[config.mk]
export PLATFORM = ihp-sg13g2
export DESIGN_NAME = picobello_noc_link_slice
export DESIGN_NICKNAME = d
export VERILOG_FILES = /design/src/rtl/picobello_noc_link_slice.sv
export SDC_FILE = /design/constraint.sdc
export NUM_CORES = 1
export LEC_CHECK = 0
export ABC_AREA = 1
export BUFFER_PORTS_ARGS = -buffer_cell sg13g2_buf_4
export CAP_MARGIN = 25
export CELL_PAD_IN_SITES_DETAIL_PLACEMENT = 0
export CELL_PAD_IN_SITES_GLOBAL_PLACEMENT = 1
export CORE_AREA = 18 18 521 524
export CTS_CLUSTER_SIZE = 7
export DETAILED_ROUTE_END_ITERATION = 10
export DIE_AREA = 0 0 539 542
export PLACE_DENSITY = 0.86
export SYNTH_ARGS = -nofsm -noshare
export SYNTH_HDL_FRONTEND = slang
export SYNTH_SLANG_ARGS = --single-unit
[constraint.sdc]
create_clock -name clk_i -period 3 [get_ports clk_i]
set_clock_uncertainty 0.2 [all_clocks]
set_input_delay 0.75 -clock clk_i [delete_from_list [all_inputs] [get_ports clk_i]]
set_output_delay 0.75 -clock clk_i [all_outputs]
set_load 0.02 [all_outputs]
[src/rtl/picobello_noc_link_slice.sv]
// Elastic 2-entry register slice for the req, rsp and wide channels of one mesh link direction.
// Optional perf counters are built only when PB_LINK_PERF_CNT_EN is defined.

// state | meaning
// Empty | no entry held, valid_o=0, ready_o=1
// One   | head entry held, valid_o=1, ready_o=1
// Full  | head and tail held, valid_o=1, ready_o=0
module picobello_noc_link_slice_chan #(
  parameter int unsigned Width    = 64,
  parameter int unsigned CntWidth = 32
) (
  input  logic                clk_i,
  input  logic                rst_i,
  input  logic                valid_i,
  output logic                ready_o,
  input  logic [Width-1:0]    data_i,
  output logic                valid_o,
  input  logic                ready_i,
  output logic [Width-1:0]    data_o,
  input  logic                cnt_clr_i,
  output logic [CntWidth-1:0] flits_o,
  output logic [CntWidth-1:0] stalls_o
);

  // Encoding puts valid_o in bit 1 and ready_o in bit 0, so both come straight from flops.
  typedef enum logic [1:0] {
    Empty = 2'b01,
    One   = 2'b11,
    Full  = 2'b10
  } state_e;

  state_e            state_q, state_d;
  logic [Width-1:0]  head_q, tail_q;
  logic              push, pop;
  logic              load_head_in, load_head_tail, load_tail;

  assign valid_o = state_q[1];
  assign ready_o = state_q[0];
  assign data_o  = head_q;
  assign push    = valid_i & ready_o;
  assign pop     = valid_o & ready_i;

  always_ff @(posedge clk_i) begin
    if (rst_i) state_q <= Empty;
    else       state_q <= state_d;
  end

  always_comb begin
    state_d        = state_q;
    load_head_in   = 1'b0;
    load_head_tail = 1'b0;
    load_tail      = 1'b0;
    case (state_q)
      Empty: begin
        if (push) begin
          state_d      = One;
          load_head_in = 1'b1;
        end
      end
      One: begin
        if (push && pop) begin
          load_head_in = 1'b1;
        end else if (push) begin
          state_d   = Full;
          load_tail = 1'b1;
        end else if (pop) begin
          state_d = Empty;
        end
      end
      Full: begin
        if (pop) begin
          state_d        = One;
          load_head_tail = 1'b1;
        end
      end
      default: state_d = Empty;
    endcase
  end

  // Payload flops carry no reset; contents are don't-care while valid_o=0.
  always_ff @(posedge clk_i) begin
    if (load_head_in)        head_q <= data_i;
    else if (load_head_tail) head_q <= tail_q;
    if (load_tail)           tail_q <= data_i;
  end

`ifdef PB_LINK_PERF_CNT_EN
  logic [CntWidth-1:0] flits_q, stalls_q;

  always_ff @(posedge clk_i) begin
    if (rst_i || cnt_clr_i) begin
      flits_q  <= '0;
      stalls_q <= '0;
    end else begin
      if (pop)                 flits_q  <= flits_q + 1'b1;
      if (valid_o && !ready_i) stalls_q <= stalls_q + 1'b1;
    end
  end

  assign flits_o  = flits_q;
  assign stalls_o = stalls_q;
`else
  logic unused_cnt_clr;
  assign unused_cnt_clr = cnt_clr_i;
  assign flits_o        = '0;
  assign stalls_o       = '0;
`endif

endmodule

module picobello_noc_link_slice #(
  parameter int unsigned ReqWidth  = 64,
  parameter int unsigned RspWidth  = 64,
  parameter int unsigned WideWidth = 512,
  parameter int unsigned CntWidth  = 32
) (
  input  logic                 clk_i,
  input  logic                 rst_i,
  input  logic                 req_valid_i,
  output logic                 req_ready_o,
  input  logic [ReqWidth-1:0]  req_data_i,
  output logic                 req_valid_o,
  input  logic                 req_ready_i,
  output logic [ReqWidth-1:0]  req_data_o,
  input  logic                 rsp_valid_i,
  output logic                 rsp_ready_o,
  input  logic [RspWidth-1:0]  rsp_data_i,
  output logic                 rsp_valid_o,
  input  logic                 rsp_ready_i,
  output logic [RspWidth-1:0]  rsp_data_o,
  input  logic                 wide_valid_i,
  output logic                 wide_ready_o,
  input  logic [WideWidth-1:0] wide_data_i,
  output logic                 wide_valid_o,
  input  logic                 wide_ready_i,
  output logic [WideWidth-1:0] wide_data_o,
  input  logic                 cnt_clr_i,
  output logic [CntWidth-1:0]  req_flits_o,
  output logic [CntWidth-1:0]  req_stalls_o,
  output logic [CntWidth-1:0]  rsp_flits_o,
  output logic [CntWidth-1:0]  rsp_stalls_o,
  output logic [CntWidth-1:0]  wide_flits_o,
  output logic [CntWidth-1:0]  wide_stalls_o
);

  picobello_noc_link_slice_chan #(.Width(ReqWidth), .CntWidth(CntWidth)) i_req (
    .clk_i, .rst_i,
    .valid_i  (req_valid_i),  .ready_o (req_ready_o), .data_i (req_data_i),
    .valid_o  (req_valid_o),  .ready_i (req_ready_i), .data_o (req_data_o),
    .cnt_clr_i,
    .flits_o  (req_flits_o),  .stalls_o (req_stalls_o)
  );

  picobello_noc_link_slice_chan #(.Width(RspWidth), .CntWidth(CntWidth)) i_rsp (
    .clk_i, .rst_i,
    .valid_i  (rsp_valid_i),  .ready_o (rsp_ready_o), .data_i (rsp_data_i),
    .valid_o  (rsp_valid_o),  .ready_i (rsp_ready_i), .data_o (rsp_data_o),
    .cnt_clr_i,
    .flits_o  (rsp_flits_o),  .stalls_o (rsp_stalls_o)
  );

  picobello_noc_link_slice_chan #(.Width(WideWidth), .CntWidth(CntWidth)) i_wide (
    .clk_i, .rst_i,
    .valid_i  (wide_valid_i), .ready_o (wide_ready_o), .data_i (wide_data_i),
    .valid_o  (wide_valid_o), .ready_i (wide_ready_i), .data_o (wide_data_o),
    .cnt_clr_i,
    .flits_o  (wide_flits_o), .stalls_o (wide_stalls_o)
  );

endmodule

# After elaboration in Yosys (flattened, before gate mapping)

Cells that the tools add are included.

Eq/ne operators: 21
Mux-type cells: 45
Bitwise gates (word level): 6
Reduce and logical (&&, ||, !) cells: 9

Operators by type and width:

| kind               | count |
|---|---|
| $mux 512           | 2 |
| $mux 64            | 4 |
| $mux 2             | 15 |
| $mux 1             | 18 |
| $pmux 2 s3         | 3 |
| $eq 2x2->1 const B | 6 |
| $ne 2x1->1 const B | 6 |
| $reduce_and 4->1   | 3 |
| $ne 3x1->1 const B | 3 |
| $and 1x1->1        | 6 |
| $eq 2x1->1 const B | 3 |
| $ne 2x2->1 const B | 3 |
| $pmux 1 s2         | 3 |
| $reduce_bool 2->1  | 3 |
| $logic_and 1x1->1  | 3 |

Register bits after elaboration: 1,286
Input port bits: 649
Logic and storage cells: 90

# Depth between registers and ports, before layout

Gate-level depths: netlist (run 1).

Depth after elaboration: 5
Mapped depth: 13
Depth with buffers taken out: 7

# By module

Synthesis (run 1) repeated with hierarchy kept, for this count alone.

Cell total of the unflattened synthesis: 7,725
Area total of the unflattened synthesis: 121,272.7 µm²

By module, submodules not included:

| module                                     | instances | cells an instance | area each (µm²) |
|---|---|---|---|
| picobello_noc_link_slice_chan at i_wide    | 1         | 6,071             | 95,221.5 |
| picobello_noc_link_slice_chan at i_req ... | 2         | 827               | 13,025.6 |

# Worst setup path before layout (run 1)

Ideal clock, no wire load.

Path type: input port to flip-flop
Start: input port wide_ready_i
End: register i_wide.head_q[100] (netlist: i_wide.data_o[100])
Arrival time: 1.507 ns
Data required time: 2.680 ns
Setup slack: 1.173 ns
Cell stages on the path: 13
Path buffers: 6
Cell sequence: inv_4 > nand2_2 > buf_4 > nand2_2 > buf_8 > nand2_2 > buf_8 > inv_4 > buf_16 > buf_16 > buf_8 > nand2_1 > nand2_1

Longest elaborated chain between the ends: 5

Ends and longest elaborated chain:

| what                                          | line | RTL |
|---|---|---|
| start: declaration                            | 135  | `input logic wide_ready_i,` |
| $and 1x1->1 *                                 | 41   | `assign pop = valid_o & ready_i;` |
| $logic_and 1x1->1                             | 61   | `if (push && pop) begin` |
| $mux 1                                        | 61   |  |
| $pmux 1 s2                                    | 53   | `case (state_q)` |
| $mux 512 or $reduce_bool 2->1 (tied branches) | -    |  |
| end signal: assignment                        | 82   | `if (load_head_in) head_q <= data_i;` |
| end signal: assignment                        | 83   | `else if (load_head_tail) head_q <= tail_q;` |
| end: declaration                              | 33   | `logic [Width-1:0] head_q, tail_q;` |

Mark *: on every way between the ends. The rest lies on a longest branch, timed or not.
A chain may end at the register's enable or synchronous reset.

# Final worst setup path (run 1)

Start: input port wide_ready_i
End: register i_wide.head_q[66] (netlist: i_wide.data_o[66])

The elaborated chain is that of the path after synthesis.

==> results of run 1 <==
[power by group through the flow]
stage / Clock [mW] / Sequential [mW] / Combinational (mW)
global route: 18.1 / 29.3 / 9.80
floorplan: 0 / 29.8 / 4.07
detailed placement: 0 / 29.2 / 8.84
CTS: 17.4 / 29.1 / 8.91
global placement: 0 / 29.1 / 8.73
finish: 17.2 / 29.1 / 8.95
[layer usage]
layer	vias up	wire [um]	track usage (%)	part of all wire, %
Metal2	23940	138100	27.44	46
Metal3	1127	149700	23.29	50
Metal1	29380	-	-	-
Metal4	43	9686	0.3807	3.3
Metal5	-	376	0	0.13
[logic make-up (layout without fill, tap and decap cells)]
| family | after synthesis | count (layout) | synth area share, % |
|---|---|---|---|
| compound gates | 648 | 648 | 5.085 |
| buf+inv | 1860 | 3471 | 13.71 |
| flops | 1286 | 1286 | 54.49 |
| other cells | 2 | 1478 | 0.01255 |
| simple gates | 3993 | 3993 | 26.70 |
[worst paths after layout]
kind,start,end,cells after the start
setup / recovery,wide_ready_i,i_wide.data_o[66],13
hold / removal,i_req.data_o[10],i_req.data_o[10],2
setup reg to reg,i_wide.state_q[1],i_wide.data_o[66],11
hold reg to reg,i_req.data_o[10],i_req.data_o[10],2
[layout make-up]
cell class | count | area, um2
inverters | 1160 | 6330
clock buffers | 241 | 10930
tie cells | 1478 | 10730
fillers | 13480 | 100200
multi-input cells | 4641 | 36750
flip-flops and latches | 1286 | 63000
clock inverters | 1 | 7.258
repair buffers | 2069 | 24710
[registers in the layout (all words and copies together) (netlist names)]
| signal | cells |
|---|---|
| i_rsp.data_o | 64 |
| i_req.tail_q | 64 |
| i_req.state_q | 2 |
| i_req.data_o | 64 |
| i_rsp.state_q | 2 |
| i_wide.data_o | 512 |
| i_wide.state_q | 2 |
| i_wide.tail_q | 512 |
| i_rsp.tail_q | 64 |
[metrics by stage]
stage | util, % | total power, mW | cells | hold WS [ns] | worst slack, ns
3_5_place_dp | 56.01 | 38.07 | 10630 | 0.08613 | 0.06346
5_1_grt | 60.34 | 57.16 | 10880 | 0.1024 | 0.4804
3_3_place_gp | 56.01 | 37.87 | 10630 | 0.08535 | 0.07328
6_report | 60.34 | 55.28 | 10880 | 0.09041 | 0.6073
2_1_floorplan | - | 33.88 | 9265 | 0.07981 | 1.173
4_1_cts | 60.34 | 55.37 | 10880 | 0.09327 | 0.6285
[synth_stat cells (all sizes together)]
master,count
nor2b,2
inv,1160
buf,700
o21ai,645
nand2b,4
dfrbpq,1286
tielo,1
tiehi,1
nand2,2701
nand3,1025
a21oi,3
nor2,261
[cells in the final DEF, fill, tap and decap left out, drive strengths merged]
master / netlist / routed
tielo: 1 / 192
nor2: 261 / 261
nand2: 2701 / 2701
tiehi: 1 / 1286
nand3: 1025 / 1025
a21oi: 3 / 3
o21ai: 645 / 645
dfrbpq: 1286 / 1286
inv: 1160 / 1161
buf: 700 / 2310
nor2b: 2 / 2
nand2b: 4 / 4
[worst max-delay path: stages]
cell,delay (ns)
buf_4,0.08
inv_4,0.03
nand2_2,0.04
buf_1,0.26
buf_4,0.26
buf_1,0.15
buf_2,0.17
buf_1,0.13
buf_1,0.18
buf_1,0.22
nand3_1,0.12
nand3_1,0.06
nand2_1,0.05
==> out/metrics.csv, run 1 <==
stage,metric,value,unit
floorplanning,core,252700,um2
floorplanning,io_pins,1487,
yosys,syn-cell-area,115600,um2
worst_setup_path,rrSetupSlack,0.80,ns
run_status,violations,max-fanout violations,
worst_setup_path,critPathRequiredTime,3.12,ns
placed_design,portBuffers,1293,
grt,grtUsageTotal,12.71,%
grt,gr-total-overflow,0,
worst_setup_path,critPathMaxFanout,8,
clocking,cts_tree,built,
yosys,postSynthAreaPerCell,14.84,um2
worst_setup_path,end_kind,register,
run,maxCapViolCount,0,
drt,wirelength,297900,um
floorplanning,rows,133,
drt,wl_per_cell,27.39,um
clocking,hold_buffers,0,
clocking,cts_post_setup_buffers_inserted,0,
yosys,synth_cell_type_count,18,
drt,post-route-drc-count,0,
placed_design,place_area,141500,um2
pwr,p_per_area,362.6,nW/um2
floorplanning,die_w,539,um
floorplanning,taps,0,
sta,report.final.slew_viol_count,0,
sta,fin_crit,2.393,ns
clocking,clock-root-buffer,buf_16,
grt,grt_pass1_vias,55800,
final_layout,stdcell_area,152500,um2
sta,max_freq,417.9,MHz
pwr,combPwrFrac,16.2,%
pwr,power.internal,43.41,mW
clocking,clockBufferDepth,4,
floorplanning,die_area,292100,um2
sta,drv_fanout,1,
sta,slew-limit-headroom,77.95,%
placed_design,dpl.hpwl,249900,um
clocking,clk_latency,0.44,ns
floorplanning,start_util,45.76,%
sta,rsz0062_at_grt,false,
placed_design,gp_congestion,0.6404,
yosys,ys_warn_count,1,
floorplanning,die_height,542,um
clocking,htreeDepth,5,
pwr,p_leak,7261,nW
drt,vias_per_cell,5.009,
grt,antenna_found_initial,0,
drt,vias,54480,
run_status,status,finished with violations,
pwr,switching_share,21.45,%
sta,timing.final.crit_share,79.76,%
final_layout,drive_above_1_share,14.80,%
sta,finalSetupViolations,0,
drt,drt_iter0_drc,3119,
hold_path,hold_path_class,register to register,
yosys,yosysSeqAreaShare,54.49,%
yosys,synth_top_area_share,54.49,%
yosys,netlist_top_cells_area,"dfrbpq_1, nand2_1, nand3_1",
clocking,cts_resized,0,
clocking,clk_pin_slew_worst_paths,0.02,ns
clocking,numCtsBuffers,233,
pwr,seqPwrFrac,52.6,%
pwr,clockPowerShare,31.2,%
yosys,yosys.area.top_type,dfrbpq_1,
sta,setup_tns,0,ns
sta,hold_viol,0,
final_layout,n_antenna_cell,0,
final_layout,syn2layout_area_growth,31.86,%
worst_setup_path,cp_data_arrival_time,2.51,ns
drt,antenna_left,0,
final_layout,fin_nets,11520,
worst_setup_path,worstSetupPathType,input pin to register,
yosys,synth_cells,7789,
worst_setup_path,cp-start-kind,input pin,
sta,tightestPinTransition,0.5529,ns
clocking,cts.sinks,1286,
grt,grt_pass1_wl,427100,um
yosys,ys_ff_latch,1286,
drt,firstDrtPassIters,5,
grt,grt_max_degree,17,
pwr,ir_drop,29070,uV
pwr,switching_power,11.86,mW
No activity file was read; power rests on OpenSTA's default activity.
==> inputs of run 2 (changes only) <==
==> config.mk (replaced) <==
export PLATFORM = ihp-sg13g2
export DESIGN_NAME = picobello_noc_link_slice
export DESIGN_NICKNAME = d
export VERILOG_FILES = /design/src/rtl/picobello_noc_link_slice.sv
export SDC_FILE = /design/constraint.sdc
export NUM_CORES = 1
export LEC_CHECK = 0
export ABC_AREA = 0
export BUFFER_PORTS_ARGS = -buffer_cell sg13g2_buf_4
export CAP_MARGIN = 25
export CELL_PAD_IN_SITES_DETAIL_PLACEMENT = 0
export CELL_PAD_IN_SITES_GLOBAL_PLACEMENT = 1
export CORE_AREA = 18 18 506 509
export CTS_CLUSTER_SIZE = 7
export DETAILED_ROUTE_END_ITERATION = 10
export DIE_AREA = 0 0 524 527
export PLACE_DENSITY = 0.8
export SYNTH_ARGS = -nofsm -noshare
export SYNTH_HDL_FRONTEND = slang
export SYNTH_SLANG_ARGS = --single-unit
==> constraint.sdc (replaced) <==
create_clock -name clk_i -period 2.5 [get_ports clk_i]
set_clock_uncertainty 0.2 [all_clocks]
set_input_delay 0.625 -clock clk_i [delete_from_list [all_inputs] [get_ports clk_i]]
set_output_delay 0.625 -clock clk_i [all_outputs]
set_load 0.02 [all_outputs]
==> run 2 against run 1 <==
Net effect:
- final cell count fell by 29%
- clock power rose by 20%
- combinational power fell by 13%
- synthesized cell count fell by 39%
- count of clock-buffer cells in the layout did not move
- global-route usage fell by 0.91 points
- non-clock buffer count fell by 296
- synthesized area fell by 9.9%
- die area fell by 5.5%
- sequential power rose by 16%
- the flow still finishes with violations (max-fanout violations)
- setup slack got worse by 0.032 ns
==> out/metrics.csv, run 2 <==
stage,metric,value,unit
pwr,ir_drop,18380,uV
floorplanning,die_w,524,um
clocking,cts_post_setup_buffers_inserted,0,
drt,wirelength,260400,um
placed_design,portBuffers,1293,
sta,timing.final.crit_share,76.98,%
grt,gr-total-overflow,0,
final_layout,n_antenna_cell,0,
grt,grt_max_degree,17,
grt,antenna_found_initial,1,
drt,wl_metal3,133300,um
sta,setup_ws,0.5756,ns
clocking,numCtsBuffers,233,
floorplanning,core,237800,um2
placed_design,dp_slack,0.06938,ns
drt,vias_per_cell,5.069,
final_layout,drive_above_1_share,21.19,%
yosys,yosys.area.top_type,dfrbpq_1,
final_layout,final_util,59.22,%
clocking,clk_latency,0.43,ns
sta,slew-limit-headroom,87.30,%
sta,finalSetupViolations,0,
sta,holdWs,0.09636,ns
sta,tightestPinTransition,0.3184,ns
worst_setup_path,cp-start-kind,input pin,
yosys,ys.flop_type,dfrbpq_1,
drt,post-route-drc-count,0,
final_layout,nFillCells,11900,
clocking,clk_pin_slew_worst_paths,0.02,ns
sta,drv_fanout,1,
worst_setup_path,worstSetupPathType,input pin to register,
worst_setup_path,critPathRequiredTime,2.61,ns
hold_path,hold_path_class,register to register,
sta,setup_tns,0,ns
final_layout,register_area,63000,um2
worst_setup_path,end_kind,register,
drt,drt_iter0_drc,2022,
yosys,syn-cell-area,104200,um2
final_layout,multiInputGateArea,27720,um2
drt,vias,39320,
yosys,synth_common_cells,"dfrbpq_1, inv_1, mux2_1",
yosys,postSynthAreaPerCell,21.94,um2
yosys,ys_ff_latch,1286,
drt,wl_per_cell,33.56,um
final_layout,layout_commonest_cell,buf_4,
yosys,ys_warn_count,1,
floorplanning,taps,0,
drt,antenna_left,0,
grt,grtUsageTotal,11.80,%
clocking,cts_resized,0,
placed_design,gp_congestion,0.6550,
clocking,cts_tree,built,
yosys,yosysMostFrequentCell,dfrbpq_1,
final_layout,syn2layout_area_growth,35.21,%
floorplanning,die_height,527,um
yosys,netlist_top_cells_area,"dfrbpq_1, mux2_1, a221oi_1",
clocking,hold_buffers,0,
yosys,yosysSeqAreaShare,60.48,%
final_layout,stdcell_count,7758,
run_status,status,finished with violations,
run,maxCapViolCount,0,
run_status,violations,max-fanout violations,
final_layout,fin_nets,8400,
floorplanning,rows,129,
worst_setup_path,cp_data_arrival_time,2.03,ns
sta,fin_crit,1.924,ns
pwr,p_per_area,442.6,nW/um2
clocking,clockBufferDepth,4,
sta,hold_viol,0,
grt,grt_pass1_vias,42860,
drt,metal2_length,123100,um
worst_setup_path,critPathMaxFanout,8,
drt,firstDrtPassIters,5,
sta,report.final.slew_viol_count,0,
floorplanning,io_pins,1487,
grt,grt_pass1_wl,364500,um
final_layout,layout_common_cells,"buf_4, dfrbpq_1, tiehi, inv_1, mux2_1",
yosys,synth_top_area_share,60.48,%
yosys,synth_cell_type_count,22,
sta,max_freq,519.6,MHz
drt,wl_metal4,3861,um
pwr,p_leak,7192,nW
clocking,cts.sinks,1286,
floorplanning,die_area,276100,um2
clocking,htreeDepth,5,
yosys,synth_cells,4748,
placed_design,dp.cells,7516,
placed_design,dpl.hpwl,218500,um
floorplanning,start_util,43.80,%
worst_setup_path,rrSetupSlack,0.61,ns
sta,rsz0062_at_grt,false,
clocking,clock-root-buffer,buf_16,
run 2: changes by cell type after synthesis, sizes merged, moves of 136 or more:
cell / delta
nand2: -2690
nand3: -1022
mux2: +896
o21ai: -645
a221oi: +512
nor2: +257
buf: -219
inv: -136
run 2: area by class of cell:
| cell class | count | share of cell area (%) |
|---|---|---|
| Multi-Input combinational cell | 1955 | 19.68 |
| Sequential cell | 1286 | 44.73 |
| Clock buffer | 241 | 7.762 |
| Clock inverter | 1 | 0.005153 |
| Inverter | 1024 | 3.958 |
| Tie cell | 1478 | 7.616 |
| Timing Repair Buffer | 1773 | 16.24 |
run 2: routing by layer:
metal,share of wire [%],up-vias,track usage (%)
Metal1,-,21200,-
Metal2,47,17640,25.10
Metal3,51,469,22.05
Metal4,1.5,12,0.2025
Metal5,0.057,-,0
run 2: worst max-delay path, cell delays in order:
cell and delay (ns):
buf_4 0.07, nand2b_2 0.11, nor2_2 0.18, buf_8 0.15, buf_8 0.09, buf_1 0.27, buf_1 0.31, mux2_1 0.22
run 2: cells by family after synthesis:
family | share of synthesized area, %
buf+inv | 12.89
mux | 15.61
other cells | 0.01394
flops | 60.48
compound gates | 7.161
simple gates | 3.846
run 2: worst paths after layout:
kind	start	endpoint	cells past startpoint
hold reg to reg	i_wide.data_o[53]	i_wide.data_o[53]	2
hold / removal	i_wide.data_o[53]	i_wide.data_o[53]	2
setup reg to reg	i_wide.state_q[0]	i_wide.tail_q[398]	7
setup / recovery	wide_ready_i	i_wide.tail_q[398]	8
run 2: power breakdown:
part | total, mW | internal [mW] | switching, mW
sequential | 33.9 | 32.5 | 1.42
combinational | 7.77 | 4.14 | 3.63
clock | 20.6 | 14.0 | 6.61
run 2: metrics by stage:
stage	cell area, um2	power, mW
2_1_floorplan	114900	38.14
5_1_grt	140800	64.12
3_3_place_gp	129800	41.61
3_5_place_dp	129900	41.82
4_1_cts	140800	62.48
6_report	140800	62.33
==> inputs of run 3 (changes only) <==
--- a/config.mk
+++ b/config.mk
@@ -10,11 +10,11 @@
 export CAP_MARGIN = 25
 export CELL_PAD_IN_SITES_DETAIL_PLACEMENT = 0
 export CELL_PAD_IN_SITES_GLOBAL_PLACEMENT = 1
-export CORE_AREA = 18 18 506 509
+export CORE_AREA = 18 18 530 533
 export CTS_CLUSTER_SIZE = 7
 export DETAILED_ROUTE_END_ITERATION = 10
-export DIE_AREA = 0 0 524 527
-export PLACE_DENSITY = 0.8
+export DIE_AREA = 0 0 548 551
+export PLACE_DENSITY = 0.77
 export SYNTH_ARGS = -nofsm -noshare
 export SYNTH_HDL_FRONTEND = slang
 export SYNTH_SLANG_ARGS = --single-unit
==> constraint.sdc (replaced) <==
create_clock -name clk_i -period 1.58 [get_ports clk_i]
set_clock_uncertainty 0.2 [all_clocks]
set_input_delay 0.395 -clock clk_i [delete_from_list [all_inputs] [get_ports clk_i]]
set_output_delay 0.395 -clock clk_i [all_outputs]
set_load 0.02 [all_outputs]
==> run 3 against run 2 <==
Net effect:
- setup slack worse by 0.61 ns
- first-iteration DRC count rose by 16%
- the run ends with max-fanout violations, negative setup slack unresolved
- core utilization is 0.13 points lower
- hold slack gained 0.0016 ns
- via count increased by 7.7%
- clock power is 59% higher
- sequential power grew 59%
- highest routed layer unchanged
- combinational power grew 79%
- power increased by 61%
- critical path depth grew 1
- routed wire length rose by 4.2%
- critical path type unchanged
==> out/metrics.csv, run 3 (synthesized netlist as in run 2, its figures left out) <==
stage,metric,value,unit
pwr,p_leak,8250,nW
grt,metal4_usage,0.2408,%
final_layout,final_util,59.09,%
drt,wirelength,271300,um
final_layout,stdcell_area,155400,um2
floorplanning,start_util,39.60,%
sta,setup_ws,-0.02974,ns
worst_setup_path,critPathRequiredTime,1.66,ns
sta,rsz0062_at_grt,true,
sta,finalSetupViolations,42,
drt,antenna_left,0,
floorplanning,io_pins,1487,
worst_setup_path,critPathMaxFanout,8,
sta,hold_viol,0,
placed_design,gp_congestion,0.6368,
final_layout,n_antenna_cell,0,
sta,fin_crit,1.610,ns
floorplanning,core,263000,um2
hold_path,hp-start,i_wide.data_o[452],
run,maxCapViolCount,0,
sta,slew-limit-headroom,91.30,%
sta,report.final.slew_viol_count,0,
run_status,violations,"max-fanout violations, negative setup slack",
sta,max_freq,621.2,MHz
drt,vias_per_cell,5.019,
clocking,clockBufferDepth,4,
drt,firstDrtPassIters,7,
worst_setup_path,cp_cell_sequence,"dlygate4sd3_1, buf_8, nand2b_1, nand3_1, buf_8, buf_4, buf_8, buf_2, a221oi_1",
hold_path,min_to,i_wide.data_o[452],
final_layout,fin_nets,9084,
drt,wl_metal3,136800,um
placed_design,dpl.hpwl,220900,um
worst_setup_path,worst_path_largest_cell_delay,0.37,ns
floorplanning,taps,0,
grt,grt_pass1_vias,46560,
clocking,clk_pin_slew_worst_paths,0.02,ns
worst_setup_path,r2r-end,i_wide.data_o[509],
worst_setup_path,worstSetupPathType,input pin to register,
placed_design,place_area,133800,um2
placed_design,dp_slack,-0.3418,ns
worst_setup_path,r2r_start,i_wide.state_q[1],
clocking,clk_latency,0.44,ns
final_layout,syn2layout_area_growth,49.22,%
pwr,ir_drop,29160,uV
grt,antenna_found_initial,7,
grt,gr-total-overflow,0,
grt,grt_most_used_layer,Metal2,
clocking,clock-root-buffer,buf_16,
hold_path,hold_depth,2,
clocking,htreeDepth,5,
clocking,cts.sinks,1286,
drt,wl_per_cell,32.14,um
floorplanning,rows,136,
final_layout,drive_above_1_share,23.00,%
grt,grt_max_degree,17,
run_status,status,finished with violations,
sta,timing.final.crit_share,101.9,%
pwr,p_per_area,646.4,nW/um2
pwr,p_total,100.5,mW
drt,metal2_length,129000,um
grt,global_route.usage.metal3,20.79,%
final_layout,layout_common_cells,"buf_4, tiehi, dfrbpq_1, inv_1, mux2_1",
placed_design,portBuffers,1293,
worst_setup_path,cp-start-kind,input pin,
clocking,cts_tree,built,
drt,drt_iter0_drc,2341,
grt,grt_util_metal2,24.22,%
grt,grtUsageTotal,11.26,%
worst_setup_path,cp_num_buf_inv,6,
worst_setup_path,crit_slowest_cell,dlygate4sd3_1,
worst_setup_path,rrSetupSlack,0.09,ns
floorplanning,die_w,548,um
clocking,numCtsBuffers,233,
worst_setup_path,cp_data_arrival_time,1.69,ns
drt,vias,42370,
hold_path,hold_path_class,register to register,
floorplanning,die_height,551,um
final_layout,nFillCells,12700,
drt,wl_metal4,5390,um
worst_setup_path,end_kind,register,
floorplanning,die_area,301900,um2
worst_setup_path,reg2reg_depth,9,
drt,post-route-drc-count,0,
worst_setup_path,cpMostUsedCell,buf_8,
worst_setup_path,cpLargestDelayFamily,buffers and inverters,
sta,tightestPinTransition,0.2181,ns
final_layout,layout_commonest_cell,buf_4,
sta,holdWs,0.09795,ns
sta,drv_fanout,1,
grt,grt_pass1_wl,386000,um
[run 3: cell count changes in the layout (fill, tap and decap cells not counted), sizes merged]
cell | before | now
buf | 2014 | 2050
dlygate4sd3 | 0 | 648
[run 3: metal layers]
metal / vias to the layer above / part of all wire [%]
Metal4: 10 / 2.0
Metal5: - / 0.063
Metal2: 19210 / 48
Metal1: 22590 / -
Metal3: 556 / 50
[run 3: cell type report]
class	instances	area, um2	area share [%]
clock inverter	1	7.258	0.004669
multi-input combinational	1955	27720	17.84
timing repair buffer	2457	37460	24.10
clock buffer	241	10930	7.033
sequential	1286	63010	40.54
tie	1478	10730	6.901
inverter	1024	5574	3.586
[run 3: through the flow]
stage / TNS [ns] / cells
after CTS: 0 / 8442
after floorplan: 0 / 6224
after global routing: -0.03993 / 8442
after detailed placement: -61.15 / 7551
after global placement: -52.90 / 7547
final: -0.5090 / 8442
[run 3: worst max-delay path by stage]
stage | start | end | slack, ns | depth (start not counted)
after floorplan | wide_ready_i | i_wide.tail_q[355] | 0.21 | 7
after detailed placement | req_ready_i | i_req.tail_q[22] | -0.34 | 8
after global routing | i_wide.state_q[1] | i_wide.data_o[258] | -0.02 | 8
final | wide_valid_i | i_wide.data_o[422] | -0.03 | 9
after global placement | wide_ready_i | i_wide.tail_q[274] | -0.15 | 7
after CTS | i_wide.data_o[441] | wide_data_o[441] | 0.005 | 1
[run 3: report_power, final]
group          switching (mW)  internal [mW]
logic                    6.06           7.83
clock network            10.6           22.2
registers                2.36           51.5
total                    19.0           81.5
[run 3: timing repair]
item,CTS,global route
endpoints found under the hold margin,1286,0
gates resized for setup,6,25
hold buffers,648,0
setup buffers,2,0
setup endpoints to repair,10,80
cloned,0,0
pin swaps,0,9
[run 3: worst reg2reg max path: cells and delay by family, from the launching register on]
family	cells	stage delay, ns
buf+inv	6	0.64
simple gates	2	0.16
compound gates	1	0.14
flops	1	0.21
